===== src/rtl/seq_mul_feeder_if.sv =====
// seq_mul_feeder_if: operand, multiplier and product signals of the feeder
interface seq_mul_feeder_if #(parameter int WIDTH = 8);
  logic               in_valid;
  logic               in_ready;
  logic [WIDTH-1:0]   q_in;
  logic [WIDTH-1:0]   m_in;
  logic               mul_reset;
  logic [WIDTH-1:0]   mul_q;
  logic [WIDTH-1:0]   mul_m;
  logic               mul_bit;
  logic [2*WIDTH-1:0] mul_prod;
  logic               out_valid;
  logic               out_ready;
  logic [2*WIDTH-1:0] out_prod;
  logic               busy;
  modport slave (
    input  in_valid, q_in, m_in, mul_prod, out_ready,
    output in_ready, mul_reset, mul_q, mul_m, mul_bit, out_valid, out_prod, busy
  );
  modport master (
    output in_valid, q_in, m_in, mul_prod, out_ready,
    input  in_ready, mul_reset, mul_q, mul_m, mul_bit, out_valid, out_prod, busy
  );
endinterface


===== src/rtl/seq_mul_feeder.sv =====
// seq_mul_feeder: feeds a serial-bit multiplier one operand pair at a time and captures its product
module seq_mul_feeder #(
  parameter int WIDTH         = 8,
  parameter int SETTLE_CYCLES = 1
) (
  input logic                clk,
  input logic                reset,
  seq_mul_feeder_if.slave    bus
);
  localparam int CMAX = WIDTH > SETTLE_CYCLES ? WIDTH : SETTLE_CYCLES;
  localparam int CW   = $clog2(CMAX + 1);
  typedef enum logic [2:0] {IDLE, CLEAR, SHIFT, SETTLE, DONE} state_t;
  state_t             state_q, state_d;
  logic [CW-1:0]      cnt_q, cnt_d;
  logic [WIDTH-1:0]   sh_q, sh_d;
  logic [WIDTH-1:0]   mq_q, mq_d;
  logic [WIDTH-1:0]   mm_q, mm_d;
  logic [2*WIDTH-1:0] prod_q, prod_d;
  always_ff @(posedge clk) begin
    if (reset) begin
      state_q <= IDLE;
      cnt_q   <= '0;
      sh_q    <= '0;
      mq_q    <= '0;
      mm_q    <= '0;
      prod_q  <= '0;
    end else begin
      state_q <= state_d;
      cnt_q   <= cnt_d;
      sh_q    <= sh_d;
      mq_q    <= mq_d;
      mm_q    <= mm_d;
      prod_q  <= prod_d;
    end
  end
  always_comb begin
    state_d = state_q;
    cnt_d   = cnt_q;
    sh_d    = sh_q;
    mq_d    = mq_q;
    mm_d    = mm_q;
    prod_d  = prod_q;
    unique case (state_q)
      IDLE: if (bus.in_valid) begin
        mq_d    = bus.q_in;
        mm_d    = bus.m_in;
        sh_d    = bus.m_in;
        state_d = CLEAR;
      end
      CLEAR: begin
        cnt_d   = '0;
        state_d = SHIFT;
      end
      SHIFT: begin
        sh_d    = sh_q >> 1;
        cnt_d   = cnt_q == CW'(WIDTH - 1) ? '0 : cnt_q + 1'b1;
        state_d = cnt_q == CW'(WIDTH - 1) ? SETTLE : SHIFT;
      end
      SETTLE: begin
        cnt_d   = cnt_q == CW'(SETTLE_CYCLES - 1) ? '0 : cnt_q + 1'b1;
        state_d = cnt_q == CW'(SETTLE_CYCLES - 1) ? DONE : SETTLE;
        prod_d  = cnt_q == CW'(SETTLE_CYCLES - 1) ? bus.mul_prod : prod_q;
      end
      DONE: state_d = bus.out_ready ? IDLE : DONE;
    endcase
  end
  // the serial bit is only live in SHIFT, so the multiplier sees zeros while clearing and settling
  assign bus.mul_bit   = state_q == SHIFT && sh_q[0];
  assign bus.mul_reset = reset || state_q == CLEAR;
  assign bus.in_ready  = state_q == IDLE;
  assign bus.out_valid = state_q == DONE;
  assign bus.busy      = state_q != IDLE;
  assign bus.mul_q     = mq_q;
  assign bus.mul_m     = mm_q;
  assign bus.out_prod  = prod_q;
endmodule


===== src/flat_wrapper.sv =====
// flat-port wrapper written by rule: the top's interface ports become plain ports
module seq_mul_feeder_flat 
#(
  parameter int WIDTH         = 8,
  parameter int SETTLE_CYCLES = 1
)
  (clk, reset, bus_in_valid, bus_q_in, bus_m_in, bus_mul_prod, bus_out_ready, bus_in_ready, bus_mul_reset, bus_mul_q, bus_mul_m, bus_mul_bit, bus_out_valid, bus_out_prod, bus_busy);
  seq_mul_feeder_if #(.WIDTH(WIDTH)) bus_i ();
  input logic clk;
  input logic reset;
  input wire logic [$bits(bus_i.in_valid)-1:0] bus_in_valid;
  input wire logic [$bits(bus_i.q_in)-1:0] bus_q_in;
  input wire logic [$bits(bus_i.m_in)-1:0] bus_m_in;
  input wire logic [$bits(bus_i.mul_prod)-1:0] bus_mul_prod;
  input wire logic [$bits(bus_i.out_ready)-1:0] bus_out_ready;
  output wire logic [$bits(bus_i.in_ready)-1:0] bus_in_ready;
  output wire logic [$bits(bus_i.mul_reset)-1:0] bus_mul_reset;
  output wire logic [$bits(bus_i.mul_q)-1:0] bus_mul_q;
  output wire logic [$bits(bus_i.mul_m)-1:0] bus_mul_m;
  output wire logic [$bits(bus_i.mul_bit)-1:0] bus_mul_bit;
  output wire logic [$bits(bus_i.out_valid)-1:0] bus_out_valid;
  output wire logic [$bits(bus_i.out_prod)-1:0] bus_out_prod;
  output wire logic [$bits(bus_i.busy)-1:0] bus_busy;
  assign bus_i.in_valid = bus_in_valid;
  assign bus_i.q_in = bus_q_in;
  assign bus_i.m_in = bus_m_in;
  assign bus_i.mul_prod = bus_mul_prod;
  assign bus_i.out_ready = bus_out_ready;
  assign bus_in_ready = bus_i.in_ready;
  assign bus_mul_reset = bus_i.mul_reset;
  assign bus_mul_q = bus_i.mul_q;
  assign bus_mul_m = bus_i.mul_m;
  assign bus_mul_bit = bus_i.mul_bit;
  assign bus_out_valid = bus_i.out_valid;
  assign bus_out_prod = bus_i.out_prod;
  assign bus_busy = bus_i.busy;
  seq_mul_feeder #(.WIDTH(WIDTH), .SETTLE_CYCLES(SETTLE_CYCLES)) u_core (.clk(clk), .reset(reset), .bus(bus_i));
endmodule

===== config.mk =====
export PLATFORM = ihp-sg13g2
export DESIGN_NAME = seq_mul_feeder_flat
export DESIGN_NICKNAME = d
export VERILOG_FILES = /design/src/rtl/seq_mul_feeder_if.sv /design/src/rtl/seq_mul_feeder.sv /design/src/flat_wrapper.sv
export SDC_FILE = /design/constraint.sdc
export NUM_CORES = 1
export LEC_CHECK = 0
export BUFFER_PORTS_ARGS = -buffer_cell sg13g2_buf_2
export CORE_MARGIN = 17
export CORE_UTILIZATION = 35
export DETAILED_ROUTE_END_ITERATION = 10
export GPL_ROUTABILITY_DRIVEN = 0
export PLACE_DENSITY = 0.64
export SYNTH_ARGS = -nofsm -noshare
export SYNTH_HDL_FRONTEND = slang
export SYNTH_SLANG_ARGS = --single-unit

===== constraint.sdc =====
create_clock -name clk -period 1.2 [get_ports clk]
set_input_delay 0.06 -clock clk [delete_from_list [all_inputs] [get_ports clk]]
set_output_delay 0.06 -clock clk [all_outputs]
set_load 0.005 [all_outputs]

* Word-level counts from Yosys, hierarchy flattened
Index checks and enable logic that the tools add are counted.
Storage, ports and cells: bits in registers 47, latch bits 0, memory bits (writable) 0, memory bits (read-only) 0, bits of input ports 36, output and inout port bits 37, word-level logic and storage cells 33, memories 0
Cells by class: $add $sub $neg 1, multipliers 0, div/mod/pow operators 0, magnitude comparators 0, equality and inequality tests 6, shifts and indexed selects 0, multiplexer cells 10, bitwise logic cells 0, reduce and logical (&&, ||, !) cells 10
Operators with widths (count):
- case mux 8 bit (2 select lines) | 1
- case mux 3 bit (5 select lines) | 1
- case mux 4 bit (3 select lines) | 1
- 2-to-1 mux 3 bit | 3
- 2-to-1 mux 4 bit | 2
- 2-to-1 mux 8 bit | 1
- == test 3 x 2 -> 1 bit (second input constant) | 2
- AND reduction 2 bit | 3
- nonzero test 3 bit | 2
- adder 4 x 1 -> 4 bit (second input constant) | 1
- == test 4 x 3 -> 1 bit (second input constant) | 1
- logical NOT 4 bit | 1
- == test 3 x 1 -> 1 bit (second input constant) | 1
- == test 3 bit (second input constant) | 1
- logical NOT 3 bit | 1
- inequality test 2 bit (second input constant) | 1
- nonzero test 2 bit | 1
- logical AND 1 bit | 1
- logical OR 1 bit | 1
- 2-to-1 mux 1 bit | 1

* Logic depth before layout (Yosys ltp)
Gate-level depths: netlist of the first run.
depth in word-level cells 3, mapped depth 7, mapped depth without buffers 4

* Worst setup path before layout of the first run
Ideal clock, no wire load.
kind register to register, from register u_core.state_q[1], to register u_core.sh_q[3], library setup time 126 ps, arrival time 833 ps, required time 1074 ps, path slack 241 ps, stages on the path, launching flop included 8, buffers on the path 3, clock period less this slack 959 ps, path through dfrbpq_1 > buf_8 > nor3_2 > and2_1 > buf_8 > buf_16 > a22oi_1 > a21oi_1
Between the ends: longest elaborated chain between the ends 3, elaborated cells on any way between the ends 6, those cells by class eq/ne: 2; mux: 1; reduce/logical: 3
RTL lines:
- start, declared | RTL line seq_mul_feeder.sv:13 | state_t state_q, state_d;
- start signal, assigned | RTL line seq_mul_feeder.sv:28 | state_q <= state_d;
- logical NOT 3 bit *
- named net bus_in_ready | RTL line flat_wrapper.sv:16 | output wire logic [$bits(bus_i.in_ready)-1:0] bus_in_ready;
- inequality test 2 bit (no source line) or nonzero test 2 bit (tied branches)
- AND reduction 2 bit (no source line)
- end signal, assigned | RTL line seq_mul_feeder.sv:23 | sh_q <= '0;
- end signal, assigned | RTL line seq_mul_feeder.sv:30 | sh_q <= sh_d;
- end, declared | RTL line seq_mul_feeder.sv:15 | logic [WIDTH-1:0] sh_q, sh_d;
Mark *: on every way through the listed nets, which the timed path passes. The rest lies on a longest branch. A chain may end at the register's enable or synchronous reset.

* Final worst setup path of the first run
from register u_core.state_q[2], to register u_core.sh_q[4]
Between the ends: longest elaborated chain between the ends 3, elaborated cells on any way between the ends 6, those cells by class eq/ne: 2; mux: 1; reduce/logical: 3
RTL lines:
- == test 3 x 2 -> 1 bit or logical NOT 3 bit (tied branches) | RTL line seq_mul_feeder.sv:43 | unique case (state_q)
- nonzero test 2 bit (no source line) or inequality test 2 bit (tied branches)
- AND reduction 2 bit (no source line)
Several ways; a longest one is shown, not always the timed one.

==> results by group, run 1 <==
Run status
  • Outcome: complete, no violations

Place
  • Setup WS pre-CTS: 0.0612 ns
  • Placed insts: 360
  • Port buffer count: 72
  • Placed instance area: 0.00494 mm²
  • Final HPWL DP: approximately 6.4 mm

Critical path
  • CP endpoint kind: register
  • Setup CP Type: reg2reg
  • Max FO, Critical Path: 8
  • Critical Path AT: 1.19 ns
  • R2R setup slack: 0.11 ns
  • Worst EP required: around 1.3 ns
  • CP Launch Type: register

Clocking
  • CTS H-Tree Depth: 3
  • CTS sink count: 47
  • Root Driver: buf_4
  • Clk Latency, worst-skew pair: 0.23 ns
  • Total CTS buffers: 9
  • Clk pin slew, worst setup/hold paths: roughly 0.050 ns
  • Clock buffer depth: 2
  • CTS tree: built

STA
  • Fmax: 916 MHz
  • Hold Violations, Final: 0
  • WHS: 0.0142 ns
  • Fin crit period: ~1.1 ns
  • Max-fanout violation count: 0
  • Pins Over Slew Limit: 0
  • RSZ-0062 raised after global routing: no
  • Period utilization: 0.910
  • Slew margin rel.: 0.862
  • Final Setup Violations: 0
  • Setup TNS: 0 ns
  • Least-Margin Pin Slew: 0.347 ns
  • Clock skew: 0.00602 ns
  • Worst setup margin: 0.108 ns

Floorplan
  • Initial core utilization: 0.371
  • Core Footprint: 0.0109 mm²
  • Die area: between 0.02 and 0.025 mm²
  • Io pins: 73
  • Die height: around 140 µm
  • Num rows: 27
  • Die Width: 142 µm
  • Tap cell count: 0

Synthesis
  • Top_reg_cell synth: dfrbpq_1
  • Sequential share of the synthesized area: 0.569
  • Mapped Area: 0.00405 mm²
  • Syn avg cell area: 17.1 µm²
  • Synth Instances: about 240
  • Synth warn: 1
  • Synth area leaders: dfrbpq_1 57%, nand2_1 13%, a21oi_1 9.2%
  • Yosys reg bits: 47
  • Share of the synthesized area in the top cell type: 0.569
  • Synth unique cells: 30
  • Synth area leader: dfrbpq_1

GRT
  • Initial antenna violation count: 0
  • GRT Residual Overflow: 0
  • First-pass GRT wire length: 12.7 mm
  • Vias in the first global route: 2067
  • Gr usage total: 0.0571
  • Pin count of the biggest net entering global routing: 9

Detailed routing
  • Per-cell routed wire length: 20.4 µm
  • Antenna viol nets, final: 0
  • Routed Wire Length: 8.17 mm
  • Metal4 wire length: around 170 µm
  • Vias: between 1.5k and 2k
  • Vias per cell: 4.98
  • DRT Metal2 WL: 4.78 mm
  • Drt drc: 0
  • Drt first pass iters: 4
  • DRT iter0 DRCs: 68
  • Metal3 wire length: 3.23 mm

Power and ir drop
  • Total Power: 3.55 mW
  • Worst vdd ir: 5.80 mV
  • Leak: 366 nW
  • Pwr per Cell Area: 639 mW/mm²

Finish
  • Multi-input logic area: 0.00144 mm²
  • Finished Layout Cells: 400
  • Leading cell type in the layout, fill and taps excluded: buf_2
  • Reg area: approximately 0.0023 mm²
  • P&R area growth vs syn: 37.2%
  • Share of cells above drive strength 1: 0.230
  • Post-layout util: 0.509
  • Antenna cells: 0
  • Most frequent cells in the layout: 76 x buf_2, 75 x nand2_1, 47 x dfrbpq_1, 47 x tiehi, 41 x a21oi_1
  • Post-route cell area: ~0.0056 mm²
  • Fin nets: approximately 440
  • Fillers: 629

Worst hold path
  • HP Class: in2reg

Flow run
  • Max-cap violations: 0
==> routing by layer <==
metal | global-route usage | part of all wire
Metal5 | 0 | 0
Metal4 | 0 | 0.020
Metal3 | 0.0832 | 0.40
Metal2 | 0.153 | 0.58
==> power by group <==
group          switching, mW  internal [mW]
clock                  0.335          0.278
sequential            0.0552           2.29
combinational          0.311          0.278
total                  0.701           2.85
==> logic make-up (layout without fill, tap and decap cells) <==
logic type | after synthesis | count (layout) | share of synthesized area
other | 1 | 47 | 0.00179
DFF | 47 | 47 | 0.569
muxes | 2 | 2 | 0.00897
AOI/OAI and AO/OA | 57 | 57 | 0.136
and+or+nand+nor | 108 | 108 | 0.212
buffers and inverters | 22 | 139 | 0.0726
==> area by class of cell <==
type,count,area share
clock buffer,9,0.0235
clock inverter,1,0.000980
inverter,6,0.00588
multi-input combinational,167,0.260
sequential,47,0.414
tie,47,0.0614
timing repair buffer,123,0.234
==> worst max-delay path, stage by stage (launching register included) <==
cell and delay [ns]:
dfrbpq_1 0.22, buf_1 0.15, nand2b_1 0.14, nor2_2 0.08, buf_1 0.16, a22oi_1 0.12
a21oi_1 0.10
==> worst paths after layout <==
kind                                  start                               end  cells past startpoint
max          u_core.state_q[2]$_SDFFE_PP0P_       u_core.sh_q[4]$_SDFFE_PP0P_                      6
min                             bus_m_in[6]  u_core.bus.mul_m[6]$_SDFFE_PP0P_                      3
max reg2reg  u_core.state_q[2]$_SDFFE_PP0P_       u_core.sh_q[4]$_SDFFE_PP0P_                      6
min reg2reg     u_core.sh_q[3]$_SDFFE_PP0P_       u_core.sh_q[3]$_SDFFE_PP0P_                      2
==> flip-flops by register name, summed over array words and instances, names as in the netlist <==
register and count:
u_core.bus.out_prod 16, u_core.bus.mul_m 8, u_core.bus.mul_q 8, u_core.sh_q 8
u_core.cnt_q 4, u_core.state_q 3
==> synthesized netlist by cell type, types with 2 or more instances <==
library cell	count
nand2_1	75
buf_8	4
buf_2	3
nor2b_1	3
dfrbpq_1	47
or2_1	2
nor2_1	7
buf_4	4
a22oi_1	12
buf_1	3
nand2b_1	4
nand2_2	2
nor3_1	4
a21oi_1	41
inv_1	6
and2_1	3
a221oi_1	2
mux2_1	2
o21ai_1	2
==> repair_timing <==
item | 4_1_cts | 5_1_grt
endpoints found under the hold margin | 26 | 1
gates resized for setup | 0 | 2
hold buffers | 27 | 1
setup buffers | 0 | 2
setup endpoints to repair | 0 | 17
Note: power is estimated with default switching activity, not from simulation.
==> inputs of run 2 (changes only) <==
==> constraint.sdc (replaced) <==
create_clock -name clk -period 1.2 [get_ports clk]
set_input_delay 0 -clock clk [delete_from_list [all_inputs] [get_ports clk]]
set_output_delay 0 -clock clk [all_outputs]
set_load 0.005 [all_outputs]
==> run 2 against run 1 <==
Cell area increased by 2.0%. Via count rose by 2.9%. Wire length is 8.6% higher. Critical path depth fell by 1. Clock power increased by 2%. Non-clock buffer count increased by 6. Total power increased by 1.2%. Final cell count rose by 1.5%. Sequential cell count stayed put. Hold slack improved by 0.0097 ns. Maximum frequency decreased by 0.61%. Largest power group unchanged.
==> results by group, run 2 (same netlist as run 1, synthesis figures left out) <==
Run status
  • Outcome: complete, no violations

Place
  • Port buffer count: 72
  • Final HPWL DP: between 6 and 7 mm
  • Setup WS pre-CTS: 0.0701 ns

STA
  • Fmax: 910 MHz
  • Least-Margin Pin Slew: 0.352 ns
  • Fin crit period: 1.10 ns
  • Final Setup Violations: 0
  • Max-fanout violation count: 0
  • Hold Violations, Final: 0
  • RSZ-0062 raised after global routing: no
  • Slew margin rel.: 0.860
  • Clock skew: 0.00842 ns
  • Period utilization: 0.916
  • Setup TNS: 0 ns
  • Worst setup margin: 0.101 ns
  • Pins Over Slew Limit: 0

Floorplan
  • Num rows: 27
  • Tap cell count: 0
  • Die height: 142 µm
  • Die Width: 142 µm
  • Io pins: 73
  • Core Footprint: between 0.01 and 0.015 mm²
  • Initial core utilization: 0.371
  • Die area: around 0.02 mm²

Critical path
  • Setup CP Type: reg2reg
  • R2r worst-path depth: 5
  • CP endpoint kind: register
  • Worst EP required: 1.30 ns
  • Worst r2r src: u_core.state_q[0]$_SDFFE_PP0P_
  • Reg2reg end: u_core.bus.out_prod[6]$_SDFFE_PP0P_
  • Max FO, Critical Path: 8
  • CP Launch Type: register
  • R2R setup slack: 0.10 ns
  • Critical Path AT: 1.20 ns

Clocking
  • Clock buffer depth: 2
  • Clk pin slew, worst setup/hold paths: 0.05 ns
  • Total CTS buffers: 9
  • CTS H-Tree Depth: 3
  • Clk Latency, worst-skew pair: 0.23 ns
  • CTS sink count: 47
  • CTS tree: built
  • Root Driver: buf_4

Detailed routing
  • Drt drc: 0
  • DRT iter0 DRCs: 110
  • Vias: 2050
  • Routed Wire Length: between 8 and 9 mm
  • Drt first pass iters: 4
  • Vias per cell: 5.05
  • Per-cell routed wire length: 21.9 µm
  • Antenna viol nets, final: 0

Finish
  • Leading cell type in the layout, fill and taps excluded: buf_2
  • Antenna cells: 0
  • Fin nets: between 400 and 500
  • P&R area growth vs syn: 39.9%
  • Most frequent cells in the layout: 77 x buf_2, 75 x nand2_1, 47 x dfrbpq_1, 47 x tiehi, 41 x a21oi_1
  • Max FFs per register: 16
  • Share of cells above drive strength 1: 0.236

GRT
  • Gr usage total: 0.0617
  • Vias in the first global route: roughly 2.1k
  • First-pass GRT wire length: 13.5 mm
  • Pin count of the biggest net entering global routing: 9
  • Initial antenna violation count: 0
  • GRT Residual Overflow: 0

Power and ir drop
  • Switching share of power: 0.202
  • Clock power frac: 0.174
  • Leak: 356 nW
  • Pwr per Cell Area: 634 mW/mm²
  • Net switching power: 0.726 mW
  • Part of the power in combinational logic: 0.172
  • Int Power: 2.87 mW
  • Sequential fraction of design power: 0.654
  • Worst vdd ir: 5.42 mV
  • Total Power: between 3 and 4 mW

Worst hold path
  • HP Class: in2reg
  • Worst hold start: bus_in_valid
  • Hold Path Sink: u_core.state_q[2]$_SDFFE_PP0P_
  • WHS Path Cells: 3

Flow run
  • Max-cap violations: 0
## run 2: cell count changes in the layout (fill, tap and decap cells not counted)
cell,change
and4_2,+1
dlygate4sd3_1,+6
buf_2,+1
nor2b_2,+2
and4_1,-1
buf_1,-1
nor2b_1,-2
## run 2: worst max-delay path by stage
stage / cells past startpoint / endpoint / slack (ns) / from
after global placement: 4 / u_core.state_q[2]$_SDFFE_PP0P_ / 0.03 / u_core.state_q[1]$_SDFFE_PP0P_
after floorplan: 7 / u_core.sh_q[3]$_SDFFE_PP0P_ / 0.24 / u_core.state_q[1]$_SDFFE_PP0P_
after detailed placement: 4 / u_core.state_q[2]$_SDFFE_PP0P_ / 0.07 / u_core.state_q[0]$_SDFFE_PP0P_
final: 5 / u_core.bus.out_prod[6]$_SDFFE_PP0P_ / 0.10 / u_core.state_q[0]$_SDFFE_PP0P_
after CTS: 5 / bus_mul_bit / 0.06 / u_core.state_q[2]$_SDFFE_PP0P_
after global routing: 5 / u_core.bus.mul_q[3]$_SDFFE_PP0P_ / 0.02 / u_core.state_q[1]$_SDFFE_PP0P_
## run 2: critical path, stage by stage, from the launching register on
cell and delay, ns:
dfrbpq_1 0.26, nor2b_2 0.17, and4_2 0.25, buf_2 0.14, nand2_1 0.07, a21oi_1 0.08
## run 2: per-stage QoR
stage	utilization	cells	cell area (µm²)	hold slack (ns)
6_report	0.519	406	5660	0.0239
5_1_grt	0.519	406	5660	0.00885
4_1_cts	0.515	404	5630	0.000879
3_5_place_dp	0.452	360	4940	0.152
3_3_place_gp	0.452	360	4940	0.154
2_1_floorplan	-	283	4380	0.102
## run 2: layout make-up
type | instances | area, µm²
Clock buffer | 9 | 131
Clock inverter | 1 | 5.44
Fill cell | 647 | 5260
Inverter | 6 | 32.7
Multi-Input combinational cell | 167 | 1450
Sequential cell | 47 | 2300
Tie cell | 47 | 341
Timing Repair Buffer | 129 | 1400
## run 2: routing by layer
layer   track usage  routed length, µm  vias to the layer above
Metal2        0.174               5330                      885
Metal1            -                  -                     1118
Metal5            0                  0                        -
Metal3       0.0812               3250                       47
Metal4      0.00255                303                        0
## run 2: what timing repair did
| action | 4_1_cts | 5_1_grt |
|---|---|---|
| hold endpoints to repair | 38 | 0 |
| hold buffers | 34 | 0 |
| gates resized for setup | 0 | 4 |
| setup buffers | 0 | 2 |
| endpoints found under the setup margin | 0 | 15 |
## run 2: power by group through the flow
stage / Sequential (mW) / Combinational [mW] / Clock (mW)
2_1_floorplan: 2.36 / 0.387 / 0
3_3_place_gp: 2.37 / 0.530 / 0
3_5_place_dp: 2.38 / 0.535 / 0
4_1_cts: 2.35 / 0.604 / 0.653
5_1_grt: 2.36 / 0.689 / 0.709
6_report: 2.35 / 0.617 / 0.626
==> inputs of run 3 (changes only) <==
--- a/config.mk
+++ b/config.mk
@@ -8,6 +8,7 @@
 export BUFFER_PORTS_ARGS = -buffer_cell sg13g2_buf_2
 export CORE_MARGIN = 17
 export CORE_UTILIZATION = 35
+export CTS_BUF_LIST = sg13g2_buf_8
 export DETAILED_ROUTE_END_ITERATION = 10
 export GPL_ROUTABILITY_DRIVEN = 0
 export PLACE_DENSITY = 0.64
==> run 3 against run 2 <==
Global-route usage is 0.051 points lower. Sequential cell count stayed put. Wire length is 1.8% lower. Clock power is 51% higher. Maximum frequency is 0.64% lower. Setup slack worse by 0.0070 ns. Via count is 4.0% lower. Register-to-register slack hardly changed. Sequential share of layout area is 0.59 points higher. Sequential power hardly changed. Combinational power is 4.5% lower. Largest cell class unchanged.
==> results by group, run 3 (same netlist as run 1, synthesis figures left out) <==
Run status
  • Outcome: complete, no violations

Critical path
  • Worst EP required: approximately 1.2 ns
  • CP Launch Type: register
  • R2r worst-path depth: 5
  • CP endpoint kind: register
  • Max FO, Critical Path: 8
  • Setup CP Type: reg2reg
  • Critical Path AT: around 1.1 ns

Power and ir drop
  • Pwr per Cell Area: 697 mW/mm²
  • Leak: 360 nW
  • Worst vdd ir: 6.55 mV

Clocking
  • CTS tree: built
  • Total CTS buffers: 9
  • CTS sink count: 47
  • Root Driver: buf_8
  • Clock buffer depth: 2
  • Clk Latency, worst-skew pair: ~0.17 ns
  • CTS H-Tree Depth: 3
  • Clk pin slew, worst setup/hold paths: 0.03 ns

Detailed routing
  • Antenna viol nets, final: 0
  • Vias: 1968
  • Routed Wire Length: 8.72 mm
  • Per-cell routed wire length: around 22 µm
  • Vias per cell: approximately 5.0
  • DRT iter0 DRCs: 96
  • Drt first pass iters: 4
  • Drt drc: 0

Floorplan
  • Io pins: between 70 and 80
  • Core Footprint: 0.0109 mm²
  • Num rows: 27
  • Die Width: 142 µm
  • Die area: 0.0200 mm²
  • Tap cell count: 0
  • Die height: 142 µm
  • Initial core utilization: 0.371

Finish
  • Max FFs per register: 16
  • Leading cell type in the layout, fill and taps excluded: buf_2
  • Reg area: 0.00230 mm²
  • Most frequent cells in the layout: 76 x buf_2, 75 x nand2_1, 47 x dfrbpq_1, 47 x tiehi, 41 x a21oi_1
  • P&R area growth vs syn: 37.9%
  • Antenna cells: 0
  • Fillers: 656
  • Multi-input logic area: between 0.001 and 0.0015 mm²
  • Share of cells above drive strength 1: 0.237
  • Fin nets: 433
  • Finished Layout Cells: just under 400

STA
  • Least-Margin Pin Slew: roughly 0.35 ns
  • Final Setup Violations: 0
  • Setup TNS: 0 ns
  • Period utilization: 0.921
  • Slew margin rel.: 0.860
  • Max-fanout violation count: 0
  • Fmax: around 900 MHz
  • Hold Violations, Final: 0
  • Pins Over Slew Limit: 0
  • Clock skew: 0.00409 ns
  • RSZ-0062 raised after global routing: no
  • Fin crit period: 1.11 ns

GRT
  • Gr usage total: 0.0612
  • GRT Residual Overflow: 0
  • Pin count of the biggest net entering global routing: 9
  • Initial antenna violation count: 0
  • First-pass GRT wire length: 13.2 mm
  • Vias in the first global route: 2018

Worst hold path
  • HP Class: in2reg
  • WHS Path Cells: 3

Place
  • Final HPWL DP: 6.49 mm
  • Placed insts: 360
  • Port buffer count: 72

Flow run
  • Max-cap violations: 0
[run 3: cell types whose count changed in the layout (fill, tap and decap cells not counted), sizes merged]
cell	delta
dlygate4sd3	-9
buf	-1
[run 3: path summary, 6_finish.rpt]
path	from	to	slack, ns
hold reg to reg	u_core.sh_q[0]$_SDFFE_PP0P_	u_core.sh_q[0]$_SDFFE_PP0P_	0.29
setup reg to reg	u_core.state_q[0]$_SDFFE_PP0P_	u_core.state_q[2]$_SDFFE_PP0P_	0.09
hold / removal	bus_m_in[7]	u_core.sh_q[7]$_SDFFE_PP0P_	0.005
setup / recovery	u_core.state_q[0]$_SDFFE_PP0P_	u_core.state_q[2]$_SDFFE_PP0P_	0.09
[run 3: where the power goes]
group / switching, mW / internal (mW)
combinational: 0.315 / 0.274
clock: 0.390 / 0.554
sequential: 0.0570 / 2.30
total: 0.762 / 3.13
[run 3: routing by layer]
layer | wire length (µm) | GRT usage | vias to the layer above
Metal5 | 0 | 0 | -
Metal1 | - | - | 1099
Metal4 | 143 | 0.00255 | 0
Metal2 | 5400 | 0.174 | 854
Metal3 | 3170 | 0.0796 | 15
[run 3: metrics by stage]
stage	utilization	setup slack, ns	instance area, µm²	power, mW	hold WS, ns
after CTS	0.509	0.0631	5560	3.92	0.0000694
after global routing	0.511	0.00851	5580	4.07	0.00505
after floorplan	-	0.241	4380	2.75	0.102
final	0.511	0.0942	5580	3.89	0.00543
after global placement	0.452	0.0276	4940	2.90	0.154
after detailed placement	0.452	0.0701	4940	2.91	0.152
[run 3: repair_timing]
action                                  CTS  global route
endpoints found under the setup margin    0            13
hold endpoints to repair                 24             0
hold buffers                             25             0
setup buffers                             0             1
resized for setup                         0             3
[run 3: cell type report]
class                      count  share of cell area
tie                           47              0.0611
multi-input combinational    167               0.260
clock inverter                 1            0.000975
clock buffer                   9              0.0380
sequential                    47               0.412
timing repair buffer         119               0.221
inverter                       6             0.00585
[run 3: worst max-delay path: stages, from the launching register on]
cell,delay [ns]
dfrbpq_1,0.25
nor2b_2,0.16
nand4_1,0.12
buf_2,0.11
buf_1,0.15
a221oi_1,0.16
